==> config.mk <==
export PLATFORM = asap7
export DESIGN_NAME = alu_rx_sequencer_flat
export DESIGN_NICKNAME = d
export VERILOG_FILES = /design/src/rtl/alu_rx_sequencer_if.sv /design/src/rtl/alu_rx_sequencer.sv /design/src/flat_wrapper.sv
export SDC_FILE = /design/constraint.sdc
export NUM_CORES = 1
export LEC_CHECK = 0
export ABC_AREA = 1
export BUFFER_PORTS_ARGS = -buffer_cell BUFx2_ASAP7_75t_R
export CAP_MARGIN = 25
export CORE_MARGIN = 0.5
export CORE_UTILIZATION = 45
export CORNER = TC
export DETAILED_ROUTE_END_ITERATION = 6
export MAX_ROUTING_LAYER = M5
export PLACE_DENSITY = 0.69
export SETUP_SLACK_MARGIN = 10.0
export SYNTH_ARGS = -nofsm -noshare
export SYNTH_HDL_FRONTEND = slang
export SYNTH_SLANG_ARGS = --single-unit
==> constraint.sdc <==
# times in ps, capacitances in fF
create_clock -name clk -period 290 [get_ports clk]
set_input_delay 58 -clock clk [delete_from_list [all_inputs] [get_ports clk]]
set_output_delay 58 -clock clk [all_outputs]
set_load 10 [all_outputs]
==> src/rtl/alu_rx_sequencer_if.sv <==
// Bus between the byte RX/TX front end, the ALU and the sequencer.
// Handshake: rx_done is a one-cycle strobe with no back-pressure. tx_start is a
// one-cycle request that is raised only while tx_busy=0, and tx_data is stable
// while tx_start=1. ALU outputs alu_c/alu_zero are combinational from alu_a/alu_b/alu_sel.
interface alu_rx_sequencer_if #(
  parameter int bits = 8
);
  logic [7:0]      rx_data;
  logic            rx_done;
  logic            tx_busy;
  logic [bits-1:0] alu_c;
  logic            alu_zero;
  logic [bits-1:0] alu_a;
  logic [bits-1:0] alu_b;
  logic [3:0]      alu_sel;
  logic [7:0]      tx_data;
  logic            tx_start;
  logic            busy;
  logic            overrun;
  logic            timeout;
  logic [2:0]      dbg_state;

  modport slave (
    input  rx_data, rx_done, tx_busy, alu_c, alu_zero,
    output alu_a, alu_b, alu_sel, tx_data, tx_start, busy, overrun, timeout, dbg_state
  );

  modport master (
    output rx_data, rx_done, tx_busy, alu_c, alu_zero,
    input  alu_a, alu_b, alu_sel, tx_data, tx_start, busy, overrun, timeout, dbg_state
  );
endinterface

==> src/rtl/alu_rx_sequencer.sv <==
// Collects A, B and opcode bytes, runs them through the external ALU and
// returns the result byte followed by a flags byte {7'b0, zero}.
module alu_rx_sequencer #(
  parameter int bits    = 8,
  parameter int TIMEOUT = 1000000
) (
  input  logic               clk,
  input  logic               rst_n,
  alu_rx_sequencer_if.slave  bus
);
  localparam int TW = $clog2(TIMEOUT) + 1;
  localparam logic [TW-1:0] TLAST = TW'(TIMEOUT - 1);

  localparam logic [2:0] S_WAIT_A   = 3'd0;
  localparam logic [2:0] S_WAIT_B   = 3'd1;
  localparam logic [2:0] S_WAIT_OP  = 3'd2;
  localparam logic [2:0] S_EXEC     = 3'd3;
  localparam logic [2:0] S_SEND_RES = 3'd4;
  localparam logic [2:0] S_WAIT_RES = 3'd5;
  localparam logic [2:0] S_SEND_FLG = 3'd6;
  localparam logic [2:0] S_WAIT_FLG = 3'd7;

  logic [2:0]      state_q, state_d;
  logic [TW-1:0]   timer_q, timer_d;
  logic [bits-1:0] a_q, a_d, b_q, b_d;
  logic [3:0]      sel_q, sel_d;
  logic [bits-1:0] result_q, result_d;
  logic            zflag_q, zflag_d;
  logic [7:0]      txd_q, txd_d;
  logic            txs_q, txs_d;
  logic [1:0]      wcnt_q, wcnt_d;
  logic            seen_q, seen_d;
  logic            in_frame, expire;

  assign in_frame = (state_q == S_WAIT_B) || (state_q == S_WAIT_OP);
  // A byte arriving on the expiry cycle rescues the frame.
  assign expire   = in_frame && (timer_q == TLAST) && !bus.rx_done;

  always_comb begin
    state_d  = state_q;
    timer_d  = timer_q;
    a_d      = a_q;
    b_d      = b_q;
    sel_d    = sel_q;
    result_d = result_q;
    zflag_d  = zflag_q;
    txd_d    = txd_q;
    txs_d    = 1'b0;
    wcnt_d   = wcnt_q;
    seen_d   = seen_q;
    case (state_q)
      S_WAIT_A: begin
        timer_d = '0;
        if (bus.rx_done) begin
          a_d     = bus.rx_data;
          state_d = S_WAIT_B;
        end
      end
      S_WAIT_B, S_WAIT_OP: begin
        if (bus.rx_done) begin
          timer_d = '0;
          if (state_q == S_WAIT_B) begin
            b_d     = bus.rx_data;
            state_d = S_WAIT_OP;
          end else begin
            sel_d   = bus.rx_data[3:0];
            state_d = S_EXEC;
          end
        end else if (expire) begin
          timer_d = '0;
          state_d = S_WAIT_A;
        end else begin
          timer_d = timer_q + TW'(1);
        end
      end
      S_EXEC: begin
        result_d = bus.alu_c;
        zflag_d  = bus.alu_zero;
        state_d  = S_SEND_RES;
      end
      S_SEND_RES, S_SEND_FLG: begin
        if (!bus.tx_busy) begin
          txs_d   = 1'b1;
          txd_d   = (state_q == S_SEND_RES) ? result_q[7:0] : {7'b0, zflag_q};
          wcnt_d  = 2'd0;
          seen_d  = 1'b0;
          state_d = (state_q == S_SEND_RES) ? S_WAIT_RES : S_WAIT_FLG;
        end
      end
      default: begin
        // WAIT_RES / WAIT_FLG: busy must rise then fall, or never rise within 2 cycles.
        if (bus.tx_busy) begin
          seen_d = 1'b1;
        end else if (seen_q || (wcnt_q == 2'd2)) begin
          state_d = (state_q == S_WAIT_RES) ? S_SEND_FLG : S_WAIT_A;
        end else begin
          wcnt_d = wcnt_q + 2'd1;
        end
      end
    endcase
  end

  always_ff @(posedge clk) begin
    if (!rst_n) begin
      state_q  <= S_WAIT_A;
      timer_q  <= '0;
      a_q      <= '0;
      b_q      <= '0;
      sel_q    <= '0;
      result_q <= '0;
      zflag_q  <= 1'b0;
      txd_q    <= '0;
      txs_q    <= 1'b0;
      wcnt_q   <= '0;
      seen_q   <= 1'b0;
    end else begin
      state_q  <= state_d;
      timer_q  <= timer_d;
      a_q      <= a_d;
      b_q      <= b_d;
      sel_q    <= sel_d;
      result_q <= result_d;
      zflag_q  <= zflag_d;
      txd_q    <= txd_d;
      txs_q    <= txs_d;
      wcnt_q   <= wcnt_d;
      seen_q   <= seen_d;
    end
  end

  assign bus.alu_a     = a_q;
  assign bus.alu_b     = b_q;
  assign bus.alu_sel   = sel_q;
  assign bus.tx_data   = txd_q;
  assign bus.tx_start  = txs_q;
  assign bus.busy      = (state_q != S_WAIT_A);
  assign bus.overrun   = bus.rx_done && (state_q != S_WAIT_A) && !in_frame;
  assign bus.timeout   = expire;
  assign bus.dbg_state = state_q;
endmodule
==> src/flat_wrapper.sv <==
// flat-port wrapper written by rule: the top's interface ports become plain ports
module alu_rx_sequencer_flat 
#(
  parameter int bits    = 8,
  parameter int TIMEOUT = 1000000
)
  (clk, rst_n, bus_rx_data, bus_rx_done, bus_tx_busy, bus_alu_c, bus_alu_zero, bus_alu_a, bus_alu_b, bus_alu_sel, bus_tx_data, bus_tx_start, bus_busy, bus_overrun, bus_timeout, bus_dbg_state);
  alu_rx_sequencer_if #(.bits(bits)) bus_i ();
  input  logic clk;
  input  logic rst_n;
  input wire logic [$bits(bus_i.rx_data)-1:0] bus_rx_data;
  input wire logic [$bits(bus_i.rx_done)-1:0] bus_rx_done;
  input wire logic [$bits(bus_i.tx_busy)-1:0] bus_tx_busy;
  input wire logic [$bits(bus_i.alu_c)-1:0] bus_alu_c;
  input wire logic [$bits(bus_i.alu_zero)-1:0] bus_alu_zero;
  output wire logic [$bits(bus_i.alu_a)-1:0] bus_alu_a;
  output wire logic [$bits(bus_i.alu_b)-1:0] bus_alu_b;
  output wire logic [$bits(bus_i.alu_sel)-1:0] bus_alu_sel;
  output wire logic [$bits(bus_i.tx_data)-1:0] bus_tx_data;
  output wire logic [$bits(bus_i.tx_start)-1:0] bus_tx_start;
  output wire logic [$bits(bus_i.busy)-1:0] bus_busy;
  output wire logic [$bits(bus_i.overrun)-1:0] bus_overrun;
  output wire logic [$bits(bus_i.timeout)-1:0] bus_timeout;
  output wire logic [$bits(bus_i.dbg_state)-1:0] bus_dbg_state;
  assign bus_i.rx_data = bus_rx_data;
  assign bus_i.rx_done = bus_rx_done;
  assign bus_i.tx_busy = bus_tx_busy;
  assign bus_i.alu_c = bus_alu_c;
  assign bus_i.alu_zero = bus_alu_zero;
  assign bus_alu_a = bus_i.alu_a;
  assign bus_alu_b = bus_i.alu_b;
  assign bus_alu_sel = bus_i.alu_sel;
  assign bus_tx_data = bus_i.tx_data;
  assign bus_tx_start = bus_i.tx_start;
  assign bus_busy = bus_i.busy;
  assign bus_overrun = bus_i.overrun;
  assign bus_timeout = bus_i.timeout;
  assign bus_dbg_state = bus_i.dbg_state;
  alu_rx_sequencer #(.bits(bits), .TIMEOUT(TIMEOUT)) u_core (.clk(clk), .rst_n(rst_n), .bus(bus_i));
endmodule
==> asap7_excerpts/config.mk <==
# From asap7/config.mk (excerpt)
# A value set with ?= is a default, which the design's own settings replace.
export DONT_USE_CELLS          = *x1p*_ASAP7* *xp*_ASAP7*
export DONT_USE_CELLS          += SDF* ICG*
export PLACE_DENSITY ?= 0.60
export MIN_ROUTING_LAYER       ?= M2
export MIN_CLK_ROUTING_LAYER   ?= M4
export MAX_ROUTING_LAYER       ?= M7
==> asap7_excerpts/tech.lef <==
# From asap7/lef/asap7_tech_1x_201209.lef (excerpt)
LAYER M1
  TYPE ROUTING ;
  DIRECTION VERTICAL ;
  PITCH 0.036 ;
  WIDTH 0.018 ;
END M1
LAYER M2
  TYPE ROUTING ;
  DIRECTION HORIZONTAL ;
  WIDTH 0.018 ;
  PITCH 0.045 0.036 ;
END M2
LAYER M3
  TYPE ROUTING ;
  DIRECTION VERTICAL ;
  PITCH 0.036 ;
  WIDTH 0.018 ;
END M3
LAYER M4
  TYPE ROUTING ;
  DIRECTION HORIZONTAL ;
  PITCH 0.048 ;
  WIDTH 0.024 ;
END M4
LAYER M5
  TYPE ROUTING ;
  DIRECTION VERTICAL ;
  PITCH 0.048 ;
  WIDTH 0.024 ;
END M5
LAYER M6
  TYPE ROUTING ;
  DIRECTION HORIZONTAL ;
  PITCH 0.064 ;
  WIDTH 0.032 ;
END M6
LAYER M7
  TYPE ROUTING ;
  DIRECTION VERTICAL ;
  PITCH 0.064 ;
  WIDTH 0.032 ;
  TYPE ROUTING ;
  DIRECTION VERTICAL ;
END M7
# From asap7/lef/asap7sc7p5t_28_R_1x_220121a.lef (excerpt)
SITE asap7sc7p5t
  CLASS CORE ;
  SIZE 0.054 BY 0.270 ;
END asap7sc7p5t
==> asap7_excerpts/setRC.tcl <==
# From asap7/setRC.tcl (excerpt)
# Resistance in kohm and capacitance in fF, per um of wire. Final timing uses extracted values instead.
set_layer_rc -layer M2 -resistance 4.62311E-02 -capacitance 1.84542E-01
set_layer_rc -layer M3 -resistance 3.63251E-02 -capacitance 1.53955E-01
set_layer_rc -layer M4 -resistance 2.03083E-02 -capacitance 1.89434E-01
set_layer_rc -layer M5 -resistance 1.93005E-02 -capacitance 1.71593E-01
set_layer_rc -layer M6 -resistance 1.18619E-02 -capacitance 1.76146E-01
set_layer_rc -layer M7 -resistance 1.25311E-02 -capacitance 1.47030E-01
set_wire_rc -signal -resistance 3.23151E-02 -capacitance 1.73323E-01
set_wire_rc -clock -resistance 5.13971E-02 -capacitance 1.44549E-01
==> asap7_excerpts/cells.lib <==
/* Parts of the Liberty data used for synthesis and timing (excerpt, values as in the source). It
   holds, for a selection of cell families, the type with the most total area after synthesis (run
   1). Some cells of the worst setup path after layout (run 1) are included. Some of that path's
   arcs have their delay table, in full. The other tables are samples, cut to their first index
   points. All files have the units and conditions of the first. Everything else is left out. */
/* asap7/lib/NLDM/asap7sc7p5t_AO_RVT_TT_nldm_211120.lib.gz */
library (asap7sc7p5t_AO_RVT_TT_nldm_211120) {
  delay_model : table_lookup;
  capacitive_load_unit (1,ff);
  leakage_power_unit : "1pW";
  time_unit : "1ps";
  voltage_unit : "1V";
  nom_temperature : 25;
  nom_voltage : 0.7;
  operating_conditions (PVT_0P7V_25C) {
    process : 1;
    temperature : 25;
    voltage : 0.7;
  }
  lu_table_template (delay_template_7x7_x1) {
    variable_1 : input_net_transition;
    variable_2 : total_output_net_capacitance;
  }
  cell (AO21x2_ASAP7_75t_R) {
    area : 0.10206;
    pin (Y) {
      direction : output;
      function : "(A1 * A2) + (B)";
      timing () {
        related_pin : "A1";
        timing_sense : positive_unate;
        timing_type : combinational;
        cell_fall (delay_template_7x7_x1) {
          index_1 ("5, 10, 20, 40, 80, 160, 320");
          index_2 ("1.44, 2.88, 5.76, 11.52, 23.04, 46.08, 92.16");
          values ( \
            "24.2869, 27.7812, 33.5188, 43.5906, 62.6349, 100.13, 174.899", \
            "25.6917, 29.1681, 34.9186, 45.0047, 64.0458, 101.542, 176.311", \
            "28.9825, 32.4551, 38.2093, 48.3022, 67.3462, 104.846, 179.63", \
            "35.1656, 38.66, 44.4161, 54.5548, 73.5718, 111.081, 185.851", \
            "44.5791, 48.2551, 54.2084, 64.4383, 83.5897, 121.102, 195.862", \
            "57.4978, 61.4716, 67.5228, 78.0676, 97.2472, 134.912, 209.729", \
            "75.2702, 79.7476, 86.4822, 97.1886, 116.34, 153.848, 228.79" \
          );
        }
      }
    }
    pin (A1) {
      direction : input;
      capacitance : 0.556339;
    }
    pin (A2) {
      direction : input;
      capacitance : 0.5718;
    }
    pin (B) {
      direction : input;
      capacitance : 0.572446;
    }
  }
}
/* asap7/lib/NLDM/asap7sc7p5t_INVBUF_RVT_TT_nldm_220122.lib.gz */
library (asap7sc7p5t_INVBUF_RVT_TT_nldm_211120) {
  lu_table_template (delay_template_7x7_x1) {
    variable_1 : input_net_transition;
    variable_2 : total_output_net_capacitance;
  }
  cell (INVx1_ASAP7_75t_R) {
    area : 0.04374;
    leakage_power () {
      value : 51.1588;
    }
    pin (Y) {
      direction : output;
      function : "!A";
    }
    pin (A) {
      direction : input;
      capacitance : 0.619928;
    }
  }
  cell (INVx2_ASAP7_75t_R) {
    area : 0.05832;
    pin (Y) {
      direction : output;
      function : "!A";
      timing () {
        related_pin : "A";
        timing_sense : negative_unate;
        timing_type : combinational;
        cell_rise (delay_template_7x7_x1) {
          index_1 ("5, 10, 20, 40, 80, 160, 320");
          index_2 ("1.44, 2.88, 5.76, 11.52, 23.04, 46.08, 92.16");
          values ( \
            "6.49347, 9.41474, 15.2047, 26.5584, 49.3146, 94.8683, 185.85", \
            "8.27935, 11.1874, 16.9408, 28.3718, 51.0889, 96.5722, 187.521", \
            "11.0707, 14.8192, 20.7805, 32.1129, 54.7735, 100.292, 191.147", \
            "14.8689, 20.0835, 27.8112, 39.6002, 62.1793, 107.58, 198.812", \
            "20.0249, 27.2426, 38.1003, 53.869, 77.4781, 122.866, 213.88", \
            "27.0267, 36.9854, 52.263, 74.0819, 105.708, 153.744, 243.782", \
            "36.7686, 50.5268, 71.2707, 101.886, 145.512, 209.626, 305.512" \
          );
        }
      }
    }
    pin (A) {
      direction : input;
      capacitance : 1.19281;
    }
  }
}
/* asap7/lib/NLDM/asap7sc7p5t_OA_RVT_TT_nldm_211120.lib.gz */
library (asap7sc7p5t_OA_RVT_TT_nldm_211120) {
  cell (OA211x2_ASAP7_75t_R) {
    area : 0.11664;
    leakage_power () {
      value : 158.446;
    }
    pin (Y) {
      direction : output;
      function : "(A1 * B * C) + (A2 * B * C)";
    }
    pin (A1) {
      direction : input;
      capacitance : 0.488092;
    }
    pin (A2) {
      direction : input;
      capacitance : 0.516908;
    }
    pin (B) {
      direction : input;
      capacitance : 0.393812;
    }
    pin (C) {
      direction : input;
      capacitance : 0.404454;
    }
  }
}
/* asap7/lib/NLDM/asap7sc7p5t_SEQ_RVT_TT_nldm_220123.lib */
library (asap7sc7p5t_SEQ_RVT_TT_nldm_220123) {
  power_lut_template (passive_power_template_7x1) {
    variable_1 : input_transition_time;
  }
  cell (DFFHQNx1_ASAP7_75t_R) {
    area : 0.2916;
    leakage_power () {
      value : 229.737;
    }
    pin (QN) {
      direction : output;
      function : "IQN";
    }
    pin (CLK) {
      direction : input;
      capacitance : 0.474736;
      internal_power () {
        when : "(!D * !QN)";
        fall_power (passive_power_template_7x1) {
          index_1 ("5, 10, 20");
          values ( \
            "0.573837, 0.570405, 0.564506" \
          );
        }
      }
    }
    pin (D) {
      direction : input;
      capacitance : 0.558822;
    }
    ff (IQN,IQNN) {
      clocked_on : "CLK";
      next_state : "!D";
    }
  }
}
/* asap7/lib/NLDM/asap7sc7p5t_SIMPLE_RVT_TT_nldm_211120.lib.gz */
library (asap7sc7p5t_SIMPLE_RVT_TT_nldm_211120) {
  power_lut_template (power_template_7x7_x1) {
    variable_1 : input_transition_time;
    variable_2 : total_output_net_capacitance;
  }
  cell (NAND2x1_ASAP7_75t_R) {
    area : 0.08748;
    leakage_power () {
      value : 91.2355;
    }
    pin (Y) {
      direction : output;
      function : "(!A) + (!B)";
      internal_power () {
        related_pin : "B";
        rise_power (power_template_7x7_x1) {
          index_1 ("5, 10");
          index_2 ("0.72, 1.44, 2.88");
          values ( \
            "0.193895, 0.201608, 0.207855", \
            "0.186267, 0.19231, 0.1993" \
          );
        }
      }
    }
    pin (A) {
      direction : input;
      capacitance : 0.990183;
    }
    pin (B) {
      direction : input;
      capacitance : 0.990331;
    }
  }
}
======== Word-level counts from Yosys, hierarchy flattened ========
Index checks and enable logic that the tools add are counted.
cells by class
  multiplexer cells ....................... 22
  equality and inequality tests ........... 13
  reduce and logical (&&, ||, !) cells .... 24
  $add $sub $neg .......................... 2
  bitwise gates (word level) .............. 3
operator list
  operator                                                                 number
  21-bit 2-to-1 mux                                                        2
  21-bit case mux with 2 select lines                                      1
  21-bit by 1-bit adder with 21-bit output, second input constant          1
  21-bit by 20-bit equality test with 1-bit output, second input constant  1
  3-bit 2-to-1 mux                                                         7
  3-bit case mux with 4 select lines                                       1
  3-bit AND reduction                                                      4
  3-bit equality test, second input constant                               3
  2-bit 2-to-1 mux                                                         4
  8-bit 2-to-1 mux                                                         1
  3-bit by 2-bit equality test with 1-bit output, second input constant    2
  2-bit != test, second input constant                                     3
  2-bit AND reduction                                                      3
  5-bit AND reduction                                                      1
  5-bit nonzero test                                                       1
  1-bit logical AND                                                        4
  1-bit 2-to-1 mux                                                         4
  4-bit by 1-bit != test with 1-bit output, second input constant          1
  2-bit case mux with 2 select lines                                       1
  2-bit nonzero test                                                       2
  2-bit OR reduction                                                       2
  4-bit OR reduction                                                       1
  3-bit by 1-bit equality test with 1-bit output, second input constant    1
  3-bit zero test                                                          1
  other kinds (8)                                                          12
word-level totals
  input bits .............................. 21
  output and inout bits ................... 35
  logic and storage cells ................. 75
  register bits after elaboration ......... 65

======== Longest topological paths before layout ========
Gate-level depths: netlist (run 1).
  depth after elaboration ................. 7
  mapped depth ............................ 9
  gate-level depth less buffers ........... 8

======== Worst setup path before layout (run 1) ========
OpenSTA, ideal clock, no wires.
  kind .................................... register to register
  start ................................... register u_core.state_q[0] (netlist: u_core.bus.dbg_state[0])
  end ..................................... register u_core.timer_q[0]
  clock period less this slack ............ 317.9 ps
  path buffers ............................ 2
  data required time ...................... 269.8 ps
  stages on the path, launching flop included .. 9
  library setup time ...................... 20.2 ps
  arrival time ............................ 297.7 ps
  slack ................................... -27.9 ps
  cell sequence ........................... DFFHQNx1 -> BUFx12f -> INVx3 -> NAND2x1 -> AO21x2 -> AOI21x1 -> OAI21x1 -> BUFx12f -> NOR2x2
on the way
  word-level cells in the longest chain between the ends .. 7
  elaborated cells between the ends (all ways) .. 11
  those cells by class .................... eq/ne (2); mux (3); reduce/logical (6)
RTL lines
  item                                                                                                              RTL line                                        text
  start, declared                                                                                                   alu_rx_sequencer.sv:23                          logic [2:0] state_q, state_d;
  start signal, assigned                                                                                            alu_rx_sequencer.sv:117                         state_q <= state_d;
  3-bit by 1-bit equality test with 1-bit output or 3-bit by 2-bit equality test with 1-bit output (tied branches)  alu_rx_sequencer.sv:35, alu_rx_sequencer.sv:51
  1-bit logical OR                                                                                                  alu_rx_sequencer.sv:35                          assign in_frame = (state_q == S_WAIT_B) || (state_q == S_WAIT_OP);
  1-bit logical AND (2 in series)                                                                                   alu_rx_sequencer.sv:37                          assign expire = in_frame && (timer_q == TLAST) && !bus.rx_done;
  21-bit 2-to-1 mux                                                                                                 alu_rx_sequencer.sv:69                          end else if (expire) begin
  21-bit 2-to-1 mux                                                                                                 alu_rx_sequencer.sv:60                          if (bus.rx_done) begin
  21-bit case mux with 2 select lines                                                                               alu_rx_sequencer.sv:51                          case (state_q)
  end signal, assigned                                                                                              alu_rx_sequencer.sv:118                         timer_q <= timer_d;
  end, declared                                                                                                     alu_rx_sequencer.sv:24                          logic [TW-1:0] timer_q, timer_d;
Parallel ways exist; a longest one is shown, timed or not.
A chain may end at the register's enable or synchronous reset.

======== Worst setup path after layout (run 1) ========
  start ................................... register u_core.state_q[1] (netlist: u_core.bus.dbg_state[1])
  end ..................................... output bus_timeout
on the way
  word-level cells in the longest chain between the ends .. 4
  elaborated cells between the ends (all ways) .. 5
  those cells by class .................... eq/ne (2); reduce/logical (3)
RTL lines
  item                                                                                                              RTL line                text
  3-bit by 1-bit equality test with 1-bit output or 3-bit by 2-bit equality test with 1-bit output (tied branches)  alu_rx_sequencer.sv:35
  1-bit logical OR (*)                                                                                              alu_rx_sequencer.sv:35
  1-bit logical AND (*) (2 in series)                                                                               alu_rx_sequencer.sv:37
  end, declared                                                                                                     flat_wrapper.sv:23      output wire logic [$bits(bus_i.timeout)-1:0] bus_timeout;
Mark *: on every way between the ends. The rest lies on a longest branch, timed or not.

======== Cells and area after synthesis (run 1), for the excerpt's cell types ========
cells by type
  library cell      number  total area (µm²)
  DFFHQNx1          65      18.954
  NAND2x1           46      4.024
  OA211x2           29      3.383
  INVx1             63      2.756
  AO21x2            1       0.102
  INVx2             1       0.058
  other types (24)  173     19.333
  all cells         378     48.610

======== Slew, load and delay along the final worst setup path (run 1) ========
With extracted wires. A load is pins plus wire; the timer also models wire resistance, so a delay can differ from the table's value at that load.
start of the path
  kind .................................... register to output
  launch clock arrival .................... 62.9 ps
arcs
  library cell  arc      edge in and out  input wire delay (ps)  input transition (ps)  load (fF)  arc delay (ps)
  DFFHQNx2      CLK->QN  rise->rise       0.0                    34.8                   4.49       73.6
  BUFx6f        A->Y     rise->rise       0.3                    37.0                   3.32       24.3
  NAND2x2       A->Y     rise->fall       0.2                    10.1                   1.93       9.5
  AO21x2        A1->Y    fall->fall       0.1                    9.7                    2.00       26.9
  INVx2         A->Y     fall->rise       0.2                    13.4                   1.77       9.9
  AND5x2        A->Y     rise->rise       0.1                    11.4                   1.67       32.9
  BUFx6f        A->Y     rise->rise       0.3                    17.5                   10.09      24.0
end of the path
  arrival time ............................ 266.1 ps
  data required time ...................... 232.0 ps
  slack ................................... -34.1 ps

==> results of run 1 <==
state kept, by name (all words and copies together), names as in the netlist:
name,cells
u_core.timer_q,21
u_core.bus.alu_a,8
u_core.bus.dbg_state,3
u_core.wcnt_q,2
u_core.bus.tx_start,1
u_core.result_q,8
u_core.bus.alu_b,8
u_core.bus.alu_sel,4
u_core.bus.tx_data,8
u_core.seen_q,1
u_core.zflag_q,1
routing by layer:
layer | routed length, um | share of wire, % | global-route usage, %
M7 | 0 | 0 | -
M6 | 0 | 0 | -
M5 | 27 | 3.2 | 3.04
M4 | 65 | 7.7 | 2.30
M3 | 403 | 48 | 16.6
M2 | 349 | 41 | 19.7
timing repair:
action                     4_1_cts  5_1_grt
setup buffers                   14        8
gates resized for setup         21       10
cloned                           0        0
hold buffers                     0        0
pin swaps                        3        3
setup endpoints to repair        5       25
stage by stage:
stage	area, um^2	setup TNS [ps]
CTS	59.1	-153
global route	60.0	-159
finish	60.0	-79.6
floorplan	49.1	-180
global placement	55.6	0
detailed placement	55.6	0
cell type report:
| type | instances | area (um^2) | area share (%) |
|---|---|---|---|
| clock buffers | 11 | 1.17 | 1.94 |
| clock inverters | 5 | 0.437 | 0.729 |
| inverters | 66 | 3.37 | 5.61 |
| multi-input cells | 232 | 25.5 | 42.5 |
| flip-flops and latches | 65 | 19.0 | 31.6 |
| well taps | 76 | 2.22 | 3.69 |
| repair buffers | 95 | 8.30 | 13.8 |
logic make-up after synthesis:
| logic type | synth area share, % |
|---|---|
| AO/OA/AOI/OAI | 16.7 |
| XOR/XNOR | 4.62 |
| buffers and inverters | 9.48 |
| flip-flops | 39.0 |
| AND/OR/NAND/NOR | 30.2 |
Yosys cell counts:
| master | count |
|---|---|
| DFFHQNx1 | 65 |
| INVx1 | 63 |
| NAND2x1 | 46 |
| NOR2x1 | 29 |
| OA211x2 | 29 |
| OR3x1 | 16 |
| AOI21x1 | 15 |
| AND3x1 | 13 |
| BUFx2 | 11 |
| NOR2x2 | 11 |
| XOR2x2 | 10 |
| AND2x2 | 9 |
| AO32x1 | 8 |
| NOR3x1 | 8 |
| AO21x1 | 7 |
| NAND3x1 | 7 |
| OAI21x1 | 7 |
| OA21x2 | 4 |
| XNOR2x2 | 4 |
| OR4x1 | 3 |
| AND4x1 | 2 |
| BUFx12f | 2 |
| BUFx6f | 2 |
| AND5x1 | 1 |
| AO21x2 | 1 |
| AO22x1 | 1 |
| INVx2 | 1 |
| INVx3 | 1 |
| INVx5 | 1 |
| NAND2x2 | 1 |
worst max-delay path, stage by stage (launching register included):
cell      delay (ps)
DFFHQNx2          74
BUFx6f            24
NAND2x2            9
AO21x2            27
INVx2             10
AND5x2            33
BUFx6f            24
how the worst max path moves through the flow:
stage                        end  slack, ps
3_5_place_dp         bus_timeout          6
3_3_place_gp         bus_timeout          8
4_1_cts              bus_timeout        -39
5_1_grt              bus_timeout        -46
2_1_floorplan  u_core.timer_q[0]        -18
6_report             bus_timeout        -34
power groups by stage:
stage          Clock (uW)  Combinational [uW]  Sequential (uW)
4_1_cts               185                 190              296
3_5_place_dp            0                 174              309
3_3_place_gp            0                 174              309
5_1_grt               193                 206              297
6_report              183                 199              296
2_1_floorplan           0                 144              307
==> metrics, run 1 <==
post-layout util ~57%; horizontal die dimension ~11 um; worst flop-to-flop path endpoint u_core.timer_q[11]; buffers added on ports 55; filler cell count in the final layout approximately 550; Setup Viol. Count Final 8; Final Cycle Share 112%; failing checks negative setup slack; first-pass GRT wire length 1.40 mm; unrepaired setup endpoints after global routing true; startpoint of the lowest-slack register-to-register path u_core.bus.dbg_state[2]; Ant. Diodes 0; total wire length around 850 um; Final Net Count 490; length of the first detailed-routing pass in iterations 4; number of global-route vias before repair around 3200; Final Max Tran Viols 0; most common library cell in the layout ignoring fill and taps DFFHQNx1; Hold Crit Class in2reg; Sequential Power Share between 40% and 50%; DRC marker count from the first detailed-route iteration 82; GP Congestion between 0.5 and 0.6; count of non-filler cells in the finished layout 550; effective utilization at floorplan 45.9%; portion of total power attributed to the clock network between 20% and 30%; Pwr Density ~11000 mW/mm^2; vias per cell 6.11; Clock Sinks 65; antenna viol nets, final 0; Pleak just under 0.06 uW; Clock Skews 6.33 ps; average wire per cell in the routed design about 1.5 um; Design Power between 600 and 700 uW; count of cells along the worst hold path 2; maximum number of pins on one net before global-route repair 38; required time reported for the critical path endpoint about 230 ps; part of the Yosys area used for sequential elements just under 40%; Synth Warn # 1; transition time at the pin with the least slew margin approximately 110 ps; min Tclk post-route 324 ps; core area roughly 110 um^2; Worst Min Path Start bus_rx_data[4]; status finished with violations; launch point of the worst path u_core.bus.dbg_state[1]; TritonCTS clock tree done; kind of launch point of the worst setup path flop; reg-to-reg slack, setup -7 ps; Comb pwr share ~29%; maximum frequency from static timing analysis about 3100 MHz; P_int around 440 uW; post-placement cell count roughly 510; HPWL after detailed placement around 610 um; gate count of the mapped netlist between 300 and 400; buffer depth of the longest clock path 2; per-instance average area after synthesis 0.129 um^2; biggest area contributors in the synthesized netlist DFFHQNx1, NAND2x1, OA211x2; overall overflow remaining after global route 0; Final Hold Slack between 15 and 20 ps; overall die height 11.4 um; element type at the critical path end output pin; standard-cell row count 38; Worst IR Drop VDD ~5 mV; Post-Place Worst Slack approximately 6.4 ps; GRT Total Usage about 11%; total number of vias approximately 3400; CP arrival between 200 and 300 ps; Boundary Pins 56; Setup CP Type reg2out; P&R area growth vs syn 23.4%; PnR worst setup slack -34.1 ps; clock buffers created by TritonCTS 9; worst-case reg-to-reg path depth 8; post-synth top area cell DFFHQNx1; Final Hold Violating Endpoints 0; switching component of the power between 200 and 250 uW; most used cells in the layout excluding fill and tap cells DFFHQNx1, INVx1, BUFx2, NAND2x1, BUFx3; Die Footprint ~130 um^2; end point of the worst hold path u_core.bus.alu_b[4]; level count of the clock H-tree 3; DR DRC count 0; flops & latches, synth 65; Sw Ratio a little over a third; CTS clk-pin slew, worst paths about 38 ps; Post-Syn Nets roughly 400; clock network latency to the later pin of the worst-skew pair 65 ps; relative slew slack ~65%; mapped cell area roughly 49 um^2; Synth cell types 30; post-synth top area share between 30% and 40%; max-cap viol count 0; fraction of final layout cells sized beyond drive strength 1 slightly above 40%; Clock Tree Root BUFx2; largest fanout of any net on the critical path 3
No activity file was read; power rests on OpenSTA's default activity.
==> run 2: changes to the inputs <==
--- a/config.mk
+++ b/config.mk
@@ -6,14 +6,17 @@
 export NUM_CORES = 1
 export LEC_CHECK = 0
 export ABC_AREA = 1
+export ABC_CLOCK_PERIOD_IN_PS = 290
 export BUFFER_PORTS_ARGS = -buffer_cell BUFx2_ASAP7_75t_R
 export CAP_MARGIN = 25
+export CELL_PAD_IN_SITES_DETAIL_PLACEMENT = 1
+export CELL_PAD_IN_SITES_GLOBAL_PLACEMENT = 1
 export CORE_MARGIN = 0.5
-export CORE_UTILIZATION = 45
+export CORE_UTILIZATION = 41
 export CORNER = TC
 export DETAILED_ROUTE_END_ITERATION = 6
 export MAX_ROUTING_LAYER = M5
-export PLACE_DENSITY = 0.69
+export PLACE_DENSITY_LB_ADDON = 0.1
 export SETUP_SLACK_MARGIN = 10.0
 export SYNTH_ARGS = -nofsm -noshare
 export SYNTH_HDL_FRONTEND = slang
==> run 2 against run 1 <==
  * The flow still finishes with violations (negative setup slack)
  * Power grew 1.6%
  * Sequential share of layout area grew 0.15 points
  * Clock power grew 9.8%
  * Cell area shrank 0.49%
  * Combinational power shrank 4%
  * Clock-buffer cell count is the same
  * Sequential power is essentially flat
  * Clock skew shrank 2.1 ps
  * Core utilization shrank 5.5 points
  * Setup slack gained 3.2 ps
  * Critical endpoint unchanged
==> metrics, run 2 (synthesis gave the netlist of run 1 again) <==
status finished with violations; failing checks negative setup slack; post-layout util 51.2% (-5.5 points); M4 wirelength from detailed routing 60 um (-7.7%); Sw Ratio 34.4% (-0.47 points); Die Footprint 141 um^2 (+8.9%); kind of launch point of the worst setup path flop; Clock Skews 4.22 ps (-2.10 ps); Setup Viol. Count Final 3 (-5); number of global-route vias before repair 3286 (+2.9%); core area 117 um^2 (+10%); total number of vias 3429 (+2.0%); max-cap viol count 0 (unchanged); switching component of the power 237 uW (+0.24%); length of the first detailed-routing pass in iterations 2 (-2); effective utilization at floorplan 41.7% (-4.3 points); Pleak 0.0568 uW (-1.7%); post-placement cell count 520 (+1.4%); Pwr Density 11500 mW/mm^2 (+2.1%); CP max stage delay 74 ps (about the same); count of non-filler cells in the finished layout 552 (+0.36%); GP Congestion 0.536 (+0.49%); antenna viol nets, final 0 (unchanged); element type at the critical path end output pin; M2 track demand over resource in global routing 19.7% (about the same); PnR worst setup slack -30.9 ps (+3.21 ps); min Tclk post-route 321 ps (-3.21 ps); clock network latency to the later pin of the worst-skew pair 63 ps (-2 ps); DRC marker count from the first detailed-route iteration 93 (+13%); global-route track usage on M4 2.75% (+0.45 points); launch point of the worst path u_core.bus.dbg_state[2]; P_int 451 uW (+2.3%); Worst path most repeated cell INVx2; Comb pwr share 27.7% (-1.6 points); CP arrival 263 ps (-3 ps); Final Hold Violating Endpoints 0 (unchanged); required time reported for the critical path endpoint 232 ps (about the same); M3 layer usage reported by global route 16.9% (+0.33 points); P&R area growth vs syn 22.8%; Worst Min Path Start bus_rx_data[6]; transition time at the pin with the least slew margin 115 ps (+2.93 ps); first-pass GRT wire length 1.52 mm (+8.4%); level count of the clock H-tree 3 (unchanged); filler cell count in the final layout 842 (+54%); horizontal die dimension 11.9 um (+4.3%); number of flip-flops under the largest register name 21 (unchanged); TritonCTS clock tree done; Boundary Pins 56 (unchanged); Final Cycle Share 111% (-1.1 points); Ant. Diodes 0 (unchanged); overall overflow remaining after global route 0 (unchanged); CTS clk-pin slew, worst paths 24 ps (-14 ps); most common library cell in the layout ignoring fill and taps DFFHQNx1; GRT Total Usage 11.2% (+0.094 points); hold bufs inserted after CTS 0 (unchanged); DR DRC count 0 (unchanged); HPWL after detailed placement 684 um (+12%); overall die height 11.9 um (+4.3%); crit path cell chain INVx8 > NOR2x2 > INVx2 > AO21x2 > INVx2 > AND5x2 > BUFx6f; most used cells in the layout excluding fill and tap cells DFFHQNx1, INVx1, BUFx2, NAND2x1, BUFx3; M2 WL 388 um (+11%); sum of M3 wire segment lengths after detailed routing 464 um (+15%); Sequential Power Share 43.1% (-0.6 points); Final Max Tran Viols 0 (unchanged); unrepaired setup endpoints after global routing true; buffer depth of the longest clock path 2 (unchanged); total wire length 938 um (+11%); relative slew slack 64.0% (-0.92 points); Clock Sinks 65 (unchanged); buffers added on ports 55 (unchanged); portion of total power attributed to the clock network 29.2% (+2.2 points); standard cell with the maximum stage delay on the critical path DFFHQNx2; maximum frequency from static timing analysis 3120 MHz (+1.0%); area used by multi-input combinational logic 25.4 um^2 (-0.46%); fraction of final layout cells sized beyond drive strength 1 40.3% (-0.46 points); largest fanout of any net on the critical path 2 (-1); busiest layer in global routing M2; Clock Tree Root BUFx4; vias per cell 6.21 (+1.6%); sequential cell area 19.0 um^2 (unchanged); Hold Crit Class in2reg; startpoint of the lowest-slack register-to-register path u_core.bus.dbg_state[2]; average wire per cell in the routed design 1.70 um (+10%); maximum number of pins on one net before global-route repair 27 (-29%); Top reg by flops u_core.timer_q; Final Net Count 488 (-0.41%); clock buffers created by TritonCTS 9 (unchanged); Post-Place Worst Slack 7.00 ps (+0.604 ps); Setup CP Type reg2out; standard-cell row count 40 (+5.3%); Worst IR Drop VDD 6.71 mV (+34%)
[run 2: cell count changes in the layout (fill, tap and decap cells not counted), sizes merged]
cell	before	now
BUF	106	104
[run 2: critical path: cells and delay by family, from the launching register on]
kind / cells / cell delay [ps]
compound gates: 1 / 27
buf+inv: 4 / 52
flops: 1 / 74
simple gates: 2 / 45
[run 2: worst paths after layout]
kind / to / slack (ps) / cells past startpoint
worst max register to register: u_core.timer_q[20] / 0.7 / 8
worst min register to register: u_core.bus.tx_data[4] / 63 / 2
worst min-delay path: u_core.bus.alu_a[6] / 26 / 2
worst max-delay path: bus_timeout / -31 / 7
[run 2: area by class of cell]
cell class | instances | share of cell area [%]
Multi-Input combinational cell | 232 | 42.6
Tap cell | 80 | 3.91
Clock buffer | 11 | 2.22
Sequential cell | 65 | 31.8
Clock inverter | 5 | 0.733
Timing Repair Buffer | 93 | 13.1
Inverter | 66 | 5.67
[run 2: stage by stage]
stage	hold slack [ps]	power [uW]	area (um^2)	TNS, ps
floorplan	63.3	451	49.1	-180
global placement	62.6	483	56.0	0
detailed placement	63.0	483	56.0	0
CTS	23.4	681	58.3	-80.2
global route	21.4	710	59.7	-114
finish	25.7	688	59.7	-59.4
[run 2: per-layer routing]
metal | vias up | share of wire [%]
M3 | 113 | 49
M6 | 0 | 0
M4 | 38 | 6.4
M7 | - | 0
M2 | 1869 | 41
M5 | 0 | 2.5
M1 | 1409 | -
[run 2: power groups by stage]
stage,sequential [uW],combinational (uW),clock (uW)
6_report,297,191,201
5_1_grt,298,199,213
4_1_cts,297,180,204
3_5_place_dp,308,175,0
3_3_place_gp,308,175,0
2_1_floorplan,307,144,0
[run 2: what timing repair did]
action                                  in CTS  in global routing
pin swaps                                    0                  4
endpoints found under the setup margin       4                 11
setup buffers                                5                 11
resized for setup                            8                 14
